`src/rtl/i2s_pkg.sv`:
```
// Shared constants and state encodings for the I2S transmitter.
// Slot/frame geometry is fixed by the I2S framing; sample width is a module parameter.
package i2s_pkg;

  localparam int SLOT_BITS  = 32;
  localparam int FRAME_BITS = 64;

  typedef enum logic [1:0] {
    IDLE      = 2'd0,
    PRIME_REQ = 2'd1,
    PRIME_CAP = 2'd2,
    RUN       = 2'd3
  } state_t;

  typedef enum logic [1:0] {
    FETCH_IDLE = 2'd0,
    FETCH_REQ  = 2'd1,
    FETCH_CAP  = 2'd2
  } fetch_t;

endpackage

```
`src/rtl/i2s_clkgen.sv`:
```
// BCLK generator: divider counter plus bclk register, with one-cycle tick
// strobes on the clk edge where bclk rises/falls. clear holds bclk low.
module i2s_clkgen
  import i2s_pkg::*;
#(
  parameter int BCLK_DIV = 4
) (
  input  logic clk,
  input  logic reset,
  input  logic clear,
  output logic bclk,
  output logic rise_tick,
  output logic fall_tick
);

  localparam int            CW   = (BCLK_DIV > 2) ? $clog2(BCLK_DIV) : 1;
  localparam logic [CW-1:0] TERM = CW'(BCLK_DIV - 1);

  logic [CW-1:0] cnt_r;
  logic          bclk_r;
  logic          term_s;

  assign term_s    = (cnt_r == TERM) && !clear;
  assign rise_tick = term_s && !bclk_r;
  assign fall_tick = term_s && bclk_r;
  assign bclk      = bclk_r;

  // divider count and bclk toggle at terminal count
  always_ff @(posedge clk) begin
    if (reset || clear) begin
      cnt_r  <= '0;
      bclk_r <= 1'b0;
    end else if (term_s) begin
      cnt_r  <= '0;
      bclk_r <= ~bclk_r;
    end else begin
      cnt_r  <= cnt_r + 1'b1;
      bclk_r <= bclk_r;
    end
  end

endmodule

```
`src/rtl/i2s_tx.sv`:
```
// I2S transmitter: primes a hold register from the sample FIFO, then streams
// 64-bit frames (left slot, right slot) MSB-first while prefetching the next word.
module i2s_tx
  import i2s_pkg::*;
#(
  parameter int SAMPLE_BITS = 24,
  parameter int BCLK_DIV    = 4
) (
  input  logic                     clk,
  input  logic                     reset,
  input  logic                     enable,
  input  logic [2*SAMPLE_BITS-1:0] sample_in,
  input  logic                     sample_empty,
  output logic                     sample_rd,
  output logic                     bclk,
  output logic                     lrclk,
  output logic                     sdata,
  output logic                     underrun
);

  localparam int BCW = $clog2(FRAME_BITS);
  localparam int WW  = 2 * SAMPLE_BITS;

  state_t                 state_r, state_s;
  fetch_t                 fetch_r, fetch_s;
  logic [BCW-1:0]         bit_cnt_r, bit_cnt_s;
  logic [FRAME_BITS-1:0]  shift_r, shift_s;
  logic [WW-1:0]          hold_r, hold_s;
  logic [WW-1:0]          cap_word_s;
  logic                   zero_r, zero_s;
  logic                   lrclk_r, lrclk_s;
  logic                   sample_rd_r, sample_rd_s;
  logic                   underrun_r, underrun_s;
  logic                   fall_tick_s;
  logic                   rise_unused_s;

  // Each slot: one delay bit, the sample MSB-first, then zero pad.
  function automatic logic [FRAME_BITS-1:0] build_frame(input logic [WW-1:0] word);
    logic [SLOT_BITS-1:0] left_slot;
    logic [SLOT_BITS-1:0] right_slot;
    left_slot  = '0;
    right_slot = '0;
    left_slot[SLOT_BITS-2 -: SAMPLE_BITS]  = word[WW-1 -: SAMPLE_BITS];
    right_slot[SLOT_BITS-2 -: SAMPLE_BITS] = word[SAMPLE_BITS-1:0];
    return {left_slot, right_slot};
  endfunction

  i2s_clkgen #(
    .BCLK_DIV (BCLK_DIV)
  ) u_clkgen (
    .clk       (clk),
    .reset     (reset),
    .clear     (state_r != RUN),
    .bclk      (bclk),
    .rise_tick (rise_unused_s),
    .fall_tick (fall_tick_s)
  );

  // The FIFO output is only meaningful after a real read; an underrun captures silence.
  assign cap_word_s = zero_r ? {WW{1'b0}} : sample_in;

  // next-state, fetch sequencing and frame shifting
  always_comb begin
    state_s     = state_r;
    fetch_s     = fetch_r;
    bit_cnt_s   = bit_cnt_r;
    shift_s     = shift_r;
    hold_s      = hold_r;
    zero_s      = zero_r;
    lrclk_s     = lrclk_r;
    sample_rd_s = 1'b0;
    underrun_s  = 1'b0;

    case (state_r)
      IDLE: begin
        if (enable) begin
          state_s     = PRIME_REQ;
          sample_rd_s = !sample_empty;
          underrun_s  = sample_empty;
          zero_s      = sample_empty;
        end else begin
          state_s = IDLE;
        end
      end
      PRIME_REQ: begin
        state_s = PRIME_CAP;
      end
      PRIME_CAP: begin
        state_s     = RUN;
        hold_s      = cap_word_s;
        shift_s     = build_frame(cap_word_s);
        bit_cnt_s   = '0;
        lrclk_s     = 1'b0;
        fetch_s     = FETCH_REQ;
        sample_rd_s = !sample_empty;
        underrun_s  = sample_empty;
        zero_s      = sample_empty;
      end
      RUN: begin
        case (fetch_r)
          FETCH_REQ: fetch_s = FETCH_CAP;
          FETCH_CAP: begin
            fetch_s = FETCH_IDLE;
            hold_s  = cap_word_s;
          end
          default:   fetch_s = FETCH_IDLE;
        endcase

        if (fall_tick_s) begin
          if (bit_cnt_r == BCW'(FRAME_BITS - 1)) begin
            if (enable) begin
              shift_s     = build_frame(hold_r);
              bit_cnt_s   = '0;
              lrclk_s     = 1'b0;
              fetch_s     = FETCH_REQ;
              sample_rd_s = !sample_empty;
              underrun_s  = sample_empty;
              zero_s      = sample_empty;
            end else begin
              // Stop at the frame boundary; any prefetched word is dropped.
              state_s   = IDLE;
              shift_s   = '0;
              bit_cnt_s = '0;
              lrclk_s   = 1'b0;
              hold_s    = '0;
              zero_s    = 1'b0;
              fetch_s   = FETCH_IDLE;
            end
          end else begin
            bit_cnt_s = bit_cnt_r + 1'b1;
            shift_s   = {shift_r[FRAME_BITS-2:0], 1'b0};
            lrclk_s   = bit_cnt_s[BCW-1];
          end
        end else begin
          bit_cnt_s = bit_cnt_r;
        end
      end
      default: begin
        state_s = IDLE;
      end
    endcase
  end

  // state and datapath registers
  always_ff @(posedge clk) begin
    if (reset) begin
      state_r     <= IDLE;
      fetch_r     <= FETCH_IDLE;
      bit_cnt_r   <= '0;
      shift_r     <= '0;
      hold_r      <= '0;
      zero_r      <= 1'b0;
      lrclk_r     <= 1'b0;
      sample_rd_r <= 1'b0;
      underrun_r  <= 1'b0;
    end else begin
      state_r     <= state_s;
      fetch_r     <= fetch_s;
      bit_cnt_r   <= bit_cnt_s;
      shift_r     <= shift_s;
      hold_r      <= hold_s;
      zero_r      <= zero_s;
      lrclk_r     <= lrclk_s;
      sample_rd_r <= sample_rd_s;
      underrun_r  <= underrun_s;
    end
  end

  assign sample_rd = sample_rd_r;
  assign underrun  = underrun_r;
  assign lrclk     = lrclk_r;
  assign sdata     = shift_r[FRAME_BITS-1];

endmodule

```
`config.mk`:
```
export PLATFORM = ihp-sg13g2
export DESIGN_NAME = i2s_tx
export DESIGN_NICKNAME = d
export VERILOG_FILES = /design/src/rtl/i2s_pkg.sv /design/src/rtl/i2s_clkgen.sv /design/src/rtl/i2s_tx.sv
export SDC_FILE = /design/constraint.sdc
export NUM_CORES = 1
export LEC_CHECK = 0
export BUFFER_PORTS_ARGS = -buffer_cell sg13g2_buf_2
export CAP_MARGIN = 15
export CORE_ASPECT_RATIO = 1.1
export CORE_UTILIZATION = 55
export DETAILED_ROUTE_END_ITERATION = 10
export GPL_TIMING_DRIVEN = 1
export PLACE_DENSITY = 0.79
export SLEW_MARGIN = 20
export SYNTH_ARGS = -nofsm -noshare
export SYNTH_HDL_FRONTEND = slang
export SYNTH_SLANG_ARGS = --single-unit
```
`constraint.sdc`:
```
create_clock -name clk -period 1.1 [get_ports clk]
set_input_delay 0.22 -clock clk [delete_from_list [all_inputs] [get_ports clk]]
set_output_delay 0.22 -clock clk [all_outputs]
set_load 0.1 [all_outputs]
```
==> run_results.csv, run 1 <==
group,metric,value,unit
sta,final.setup.tns,-2.907,ns
power,total_leakage_power,506.2,nW
global_routing,grt_max_degree,17,
route,drtAntennaViolNets,0,
logic_synthesis,syn-instance-count,827,
logic_synthesis,mean_syn_cell_area,15.88,um^2
die,floorplan.die_area,0.03593,mm^2
route,routed-via-count,7493,
logic_synthesis,synth_seq_area_share,45.13,%
sta,tightestPinTransition,0.2539,ns
global_routing,grt_ovf,0,
die,die_x,182.3,um
worst_setup_path,crit_path_cell_trace,"nand4_1 > or4_1 > buf_8 > buf_8 > nand3_1 > a21oi_1",
route,wl_metal3,12280,um
status,violated_checks,"max-fanout violations, negative setup slack",
global_routing,globalRouteTotalUtil,11.16,%
power,vdd_drop_max,21940,uV
global_routing,antenna_violations_before_repair,0,
worst_setup_path,worst_setup_path_end_kind,"flop",
global_routing,grt_first_pass_wirelength,47260,um
layout,area_growth,35.96,%
worst_setup_path,cpPeakStageDelay,0.32,ns
layout,nFillCells,898,
worst_setup_path,critical_path_arrival,1.43,ns
sta,setup_viol,79,
route,wirelength,31180,um
sta,fin_crit_share,107.7,%
worst_setup_path,critical_path.max_fanout,7,
logic_synthesis,ys_ff_latch,121,
sta,hold_viol_final,0,
die,start_util,56.33,%
place,place.port_buffers,56,
route,remaining_drc_errors,0,
sta,layout_min_cycle_time,1.185,ns
layout,nets,1217,
logic_synthesis,yosysWarningCount,1,
cts,number_of_levels_the_h_tree_was_split_into,5,
job,cap_violations,0,
global_routing,grt_pass1_vias,7172,
sta,skew,0.007436,ns
route,vias_per_cell,6.393,
cts,clkLatencyLatePin,0.37,ns
route,wl_metal2,16650,um
logic_synthesis,mapped_area,0.01313,mm^2
worst_hold_path,hold_class,"in2reg",
route,drt-pass1-iter-count,5,
cts,buffer_type_at_the_clock_tree_root,"sg13g2_buf_8",
die,placement_rows,42,
sta,rsz_0062_raised_after_global_routing,"yes",
worst_setup_path,worst_path_max_delay_cell,"sg13g2_or4_1",
power,power.density_cell_area,783.4,mW/mm^2
sta,drv_fanout,1,
cts,number_of_buffers_added_by_the_clock_tree_synthesis_step,49,
worst_setup_path,dominant_delay_contributor_by_cell_family_on_the_critical_path,"simple AND/OR/NAND/NOR gates",
cts,worst_setup_hold_path_clk_slew,0.02,ns
worst_setup_path,path_class,"reg2reg",
worst_setup_path,worst_setup_path_start_kind,"flop",
worst_setup_path,required_time_worst_endpoint,1.34,ns
sta,relSlewSlack,89.87,%
die,placeableCoreArea,0.02332,mm^2
die,die_h,197.1,um
cts,clock-sinks,121,
status,outcome,"complete, but fails checks",
worst_setup_path,critical_path_buf_inv_count,2,
layout,num_antenna_cells,0,
sta,final_max_slew_viol_count,0,
cts,clock_path_buffers,3,
route,initial_detailed_routing_violation_count,729,
die,taps,0,
logic_synthesis,synth_cell_type_count,30,
place,dpl.hpwl,21220,um
die,pin_count,57,
layout,layout-drive-gt1-share,21.59,%
sta,max_clock_freq,0.8439,GHz
route,metal4RoutedLength,2243,um
route,routed_wire_length_per_instance,26.60,um
cts,clock_tree_from_tritoncts,"done",
worst_setup_path,critical_path.most_common_cell,"sg13g2_buf_8",
sta,timing.final.ws_setup,-0.08496,ns
sta,final.hold.worst_slack,0.08088,ns
place,globalplace.congestion,0.4841,
## final timing paths
kind,from,endpoint,slack (ns),cells past startpoint
setup / recovery,bit_cnt_r[0],hold_r[2],-0.08,6
hold / removal,sample_in[11],hold_r[11],0.08,3
setup reg to reg,bit_cnt_r[0],hold_r[2],-0.08,6
hold reg to reg,shift_r[36],shift_r[36],0.30,2
## cell families (layout without fill, tap and decap cells)
group,Yosys count,count (layout),share of synthesized area [%]
multiplexers,49,49,6.769
other,1,121,0.05526
AND/OR/NAND/NOR,215,215,14.82
flip-flops,121,121,45.13
buffers and inverters,104,329,7.888
XOR/XNOR,2,2,0.2210
AO/OA/AOI/OAI,335,335,25.11
## cells in the final DEF, fill, tap and decap left out, types with 10 or more instances in the layout
cell type,n
sg13g2_o21ai_1,107
sg13g2_and3_1,14
sg13g2_inv_1,13
sg13g2_dfrbpq_2,10
sg13g2_buf_2,98
sg13g2_buf_16,20
sg13g2_buf_4,21
sg13g2_nand3_1,75
sg13g2_nor2b_1,49
sg13g2_buf_1,95
sg13g2_nand2_1,44
sg13g2_buf_8,80
sg13g2_mux2_1,49
sg13g2_dfrbpq_1,111
sg13g2_tiehi,121
sg13g2_a21oi_1,170
sg13g2_a221oi_1,47
## cell type report
| type | instances | area (um^2) | area share (%) |
|---|---|---|---|
| clock buffers | 51 | 1519 | 8.504 |
| flip-flops and latches | 121 | 5946 | 33.30 |
| clock inverters | 7 | 38.10 | 0.2134 |
| multi-input cells | 601 | 6261 | 35.06 |
| tie cells | 121 | 878.2 | 4.918 |
| inverters | 7 | 39.92 | 0.2235 |
| repair buffers | 264 | 3175 | 17.78 |
## stage by stage
step | instance area [um^2] | std cells | setup slack (ns) | power [W] | util, %
4_1_cts | 17190 | 1150 | -0.03204 | 0.01389 | 73.70
5_1_grt | 17860 | 1172 | -0.1885 | 0.01442 | 76.58
3_5_place_dp | 15420 | 1086 | -0.2275 | 0.007741 | 66.13
3_3_place_gp | 15410 | 1084 | -0.06113 | 0.007701 | 66.07
6_report | 17860 | 1172 | -0.08496 | 0.01399 | 76.58
2_1_floorplan | 14130 | 947 | -0.03796 | 0.007254 | -
## cells in the mapped netlist
library cell,instances,area [um^2]
sg13g2_a21oi_1,179,1624
sg13g2_dfrbpq_1,121,5928
sg13g2_o21ai_1,107,970.7
sg13g2_nand3_1,75,680.4
sg13g2_buf_1,61,442.7
sg13g2_nor2b_1,50,453.6
sg13g2_mux2_1,49,889.1
sg13g2_nand2_1,49,355.6
sg13g2_a221oi_1,47,682.2
sg13g2_buf_2,18,163.3
sg13g2_and3_1,15,190.5
sg13g2_buf_4,11,159.7
sg13g2_inv_1,6,32.66
sg13g2_nor2_1,6,43.55
sg13g2_nor3_1,6,54.43
sg13g2_buf_8,4,94.35
sg13g2_buf_16,3,136.1
sg13g2_nand3b_1,3,38.10
sg13g2_a22oi_1,2,21.70
sg13g2_and2_1,2,18.14
sg13g2_and4_1,2,29.03
sg13g2_nand4_1,2,21.77
sg13g2_or3_1,2,25.40
sg13g2_inv_2,1,7.258
sg13g2_nor2_2,1,10.89
sg13g2_nor4_1,1,10.89
sg13g2_or4_1,1,14.52
sg13g2_tiehi,1,7.258
sg13g2_xnor2_1,1,14.52
sg13g2_xor2_1,1,14.52
## per-layer routing
layer | up-vias | track usage (%) | share of wire (%)
Metal1 | 3688 | - | -
Metal2 | 3421 | 30.03 | 53
Metal3 | 382 | 15.92 | 39
Metal4 | 2 | 0.3375 | 7.2
Metal5 | - | 0 | 0.026
## power breakdown
| group | internal [W] | total (W) | switching [W] |
|---|---|---|---|
| registers | 0.00638 | 0.00652 | 0.000147 |
| clock network | 0.00434 | 0.00615 | 0.00181 |
| logic | 0.000565 | 0.00132 | 0.000751 |
| total | 0.0113 | 0.0140 | 0.00270 |
## flip-flops by register name (all words and copies together), names as in the netlist
| signal | count |
|---|---|
| bit_cnt_r | 5 |
| fetch_r | 2 |
| hold_r | 48 |
| lrclk | 1 |
| sample_rd | 1 |
| shift_r | 57 |
| state_r | 2 |
| u_clkgen.bclk | 1 |
| u_clkgen.cnt_r | 2 |
| underrun | 1 |
| zero_r | 1 |
## timing repair
item,4_1_cts,5_1_grt
hold buffers,1,0
pin swaps,12,63
cloned,0,0
endpoints found under the hold margin,1,0
resized for setup,32,80
endpoints found under the setup margin,105,111
setup buffers,5,24
## worst register-to-register path: cells and delay by family (launching register included)
family	cells	stage delay [ns]
and+or+nand+nor	3	0.56
AOI/OAI and AO/OA	1	0.08
buffers and inverters	2	0.22
DFF	1	0.19
No activity file was read; power rests on OpenSTA's default activity.
==> inputs of run 2 (changes only) <==
- BUFFER_PORTS_ARGS: -buffer_cell sg13g2_buf_2 -> -buffer_cell sg13g2_buf_4
- CORE_UTILIZATION: 55 -> 46
- PLACE_DENSITY: 0.79 -> 0.67
- SKIP_LAST_GASP: default -> 1
==> run 2 against run 1 <==
Effect of this change:
- fmax grew 7.7%
- clock power shrank 1%
- total power fell by 0.76%
- clock skew down 0.0037 ns
- global-route usage decreased by 2.0 points
- the run still ends with max-fanout violations, negative setup slack unresolved
- sequential power hardly changed
- critical path depth is 2 higher
- die area increased by 16%
- clock-buffer cell count is 2 lower
- via count is 7.5% lower
- utilization decreased by 12 points
- largest cell class unchanged
==> run_results.csv, run 2 (synthesized netlist as in run 1, its figures left out) <==
group,metric,value,unit
status,outcome,"complete, but fails checks",
status,violated_checks,"max-fanout violations, negative setup slack",
die,start_util,46.98,%
place,place.port_buffers,56,
global_routing,grt_pass1_vias,7066,
route,remaining_drc_errors,0,
worst_setup_path,worst_path_max_delay_cell,"sg13g2_or4_1",
route,wirelength,28380,um
layout,layout_commonest_cell,"sg13g2_a21oi_1",
worst_setup_path,dominant_delay_contributor_by_cell_family_on_the_critical_path,"buffers and inverters",
worst_setup_path,cpPeakStageDelay,0.21,ns
place,dpl.hpwl,20780,um
layout,largest_reg_flops,57,
cts,number_of_levels_the_h_tree_was_split_into,5,
route,routed-via-count,6929,
cts,clock-sinks,121,
cts,number_of_buffers_added_by_the_clock_tree_synthesis_step,49,
die,taps,0,
layout,fin_cells,1150,
sta,timing.final.ws_setup,-0.0006516,ns
die,die_x,196.1,um
cts,clkLatencyLatePin,0.37,ns
place,place.detailed.instances,1073,
cts,buffer_type_at_the_clock_tree_root,"sg13g2_buf_8",
worst_setup_path,required_time_worst_endpoint,1.34,ns
global_routing,grt_first_pass_wirelength,45120,um
worst_setup_path,crit-reg2reg-launch,"u_clkgen.bclk",
worst_setup_path,rr_endpoint,"hold_r[36]",
power,vdd_drop_max,22400,uV
sta,final_max_slew_viol_count,0,
route,drtAntennaViolNets,0,
power,finalPower,0.01388,W
cts,worst_setup_hold_path_clk_slew,0.02,ns
worst_setup_path,critical_path.max_fanout,8,
sta,relSlewSlack,91.07,%
cts,clock_tree_from_tritoncts,"done",
layout,area_growth,37.24,%
worst_setup_path,worstRegToRegCells,8,
die,die_h,212.2,um
route,routed_wire_length_per_instance,24.68,um
worst_setup_path,critical_path_arrival,1.34,ns
sta,final.hold.worst_slack,0.02978,ns
cts,clock_path_buffers,3,
place,pre_cts_slack,-0.03016,ns
layout,nets,1197,
route,initial_detailed_routing_violation_count,417,
layout,num_antenna_cells,0,
layout,largest-register,"shift_r",
sta,skew,0.003687,ns
power,power.density_cell_area,770.1,mW/mm^2
worst_setup_path,worst_setup_path_end_kind,"flop",
layout,commonest_cells_after_routing_fill_and_taps_aside,"sg13g2_a21oi_1, sg13g2_tiehi, sg13g2_dfrbpq_1",
sta,rsz_0062_raised_after_global_routing,"yes",
worst_hold_path,hp-start,"reset",
worst_hold_path,timing.hold.worst_path_depth,2,
global_routing,grt_max_degree,17,
sta,layout_min_cycle_time,1.101,ns
die,floorplan.die_area,0.04162,mm^2
die,placement_rows,46,
worst_hold_path,hold_class,"in2reg",
global_routing,globalRouteTotalUtil,9.136,%
sta,final.setup.tns,-0.0006516,ns
route,vias_per_cell,6.025,
job,cap_violations,0,
global_routing,antenna_violations_before_repair,0,
sta,hold_viol_final,0,
worst_setup_path,crit_path_cell_trace,"nand3_1 > buf_4 > or4_1 > buf_8 > buf_16 > buf_16 > nand3_1 > a21oi_1",
worst_hold_path,whs_endpoint,"shift_r[63]",
sta,drv_fanout,1,
sta,setup_viol,1,
place,globalplace.congestion,0.4797,
die,placeableCoreArea,0.02796,mm^2
sta,tightestPinTransition,0.2238,ns
route,drt-pass1-iter-count,5,
die,pin_count,57,
sta,max_clock_freq,0.9086,GHz
worst_setup_path,r2r_setup_slack,-0.0007,ns
layout,layout-drive-gt1-share,20.09,%
worst_setup_path,worst_setup_path_start_kind,"flop",
layout,reg_top3,"shift_r: 57 flops, hold_r: 48 flops, bit_cnt_r: 5 flops",
global_routing,grt_ovf,0,
worst_setup_path,path_class,"reg2reg",
sta,fin_crit_share,100.1,%
power,total_leakage_power,758.6,nW
worst_setup_path,critical_path_buf_inv_count,4,
run 2: cell types whose count changed in the layout (fill, tap and decap cells not counted), sizes merged:
cell / change
buf: -22
run 2: how the worst max path moves through the flow:
stage	endpoint	slack, ns	from	cells after the start
4_1_cts	hold_r[36]	-0.005	u_clkgen.cnt_r[0]	8
5_1_grt	hold_r[33]	-0.06	u_clkgen.bclk	8
6_report	hold_r[36]	-0.0007	u_clkgen.bclk	8
3_5_place_dp	shift_r[11]	-0.03	state_r[1]	7
3_3_place_gp	hold_r[31]	-0.02	bit_cnt_r[2]	6
2_1_floorplan	shift_r[21]	-0.04	u_clkgen.bclk	7
run 2: through the flow:
stage / cell area, um^2 / util (%)
global route: 18030 / 64.47
global placement: 15750 / 56.33
finish: 18030 / 64.47
detailed placement: 15750 / 56.33
CTS: 17360 / 62.08
floorplan: 14130 / -
run 2: final cells by class:
type | instances | area [um^2]
Multi-Input combinational cell | 601 | 6231
Sequential cell | 121 | 5942
Timing Repair Buffer | 244 | 3393
Clock buffer | 49 | 1504
Inverter | 7 | 39.92
Clock inverter | 7 | 38.10
Fill cell | 1413 | 9934
Tie cell | 121 | 878.2
run 2: worst reg2reg max path: stages, from the launching register on:
cell and delay, ns:
sg13g2_dfrbpq_2 0.19, sg13g2_nand3_1 0.10, sg13g2_buf_4 0.10, sg13g2_or4_1 0.21, sg13g2_buf_8 0.11, sg13g2_buf_16 0.09, sg13g2_buf_16 0.08, sg13g2_nand3_1 0.04
sg13g2_a21oi_1 0.07
run 2: repair_timing:
| item | in CTS | in global routing |
|---|---|---|
| hold buffers | 0 | 1 |
| gates resized for setup | 10 | 68 |
| hold endpoints to repair | 0 | 1 |
| setup endpoints to repair | 70 | 104 |
| pin swaps | 3 | 47 |
| setup buffers | 1 | 19 |
run 2: metal layers:
layer   wire (um)  part of all wire, %  track usage, %
Metal2      15250                   54           23.12
Metal3      12120                   43           14.22
Metal4        995                  3.5          0.2358
Metal5         17                0.060               0
run 2: where the power goes:
group / internal, W / switching, W
Combinational: 0.000599 / 0.000710
Sequential: 0.00637 / 0.000143
Clock: 0.00432 / 0.00173
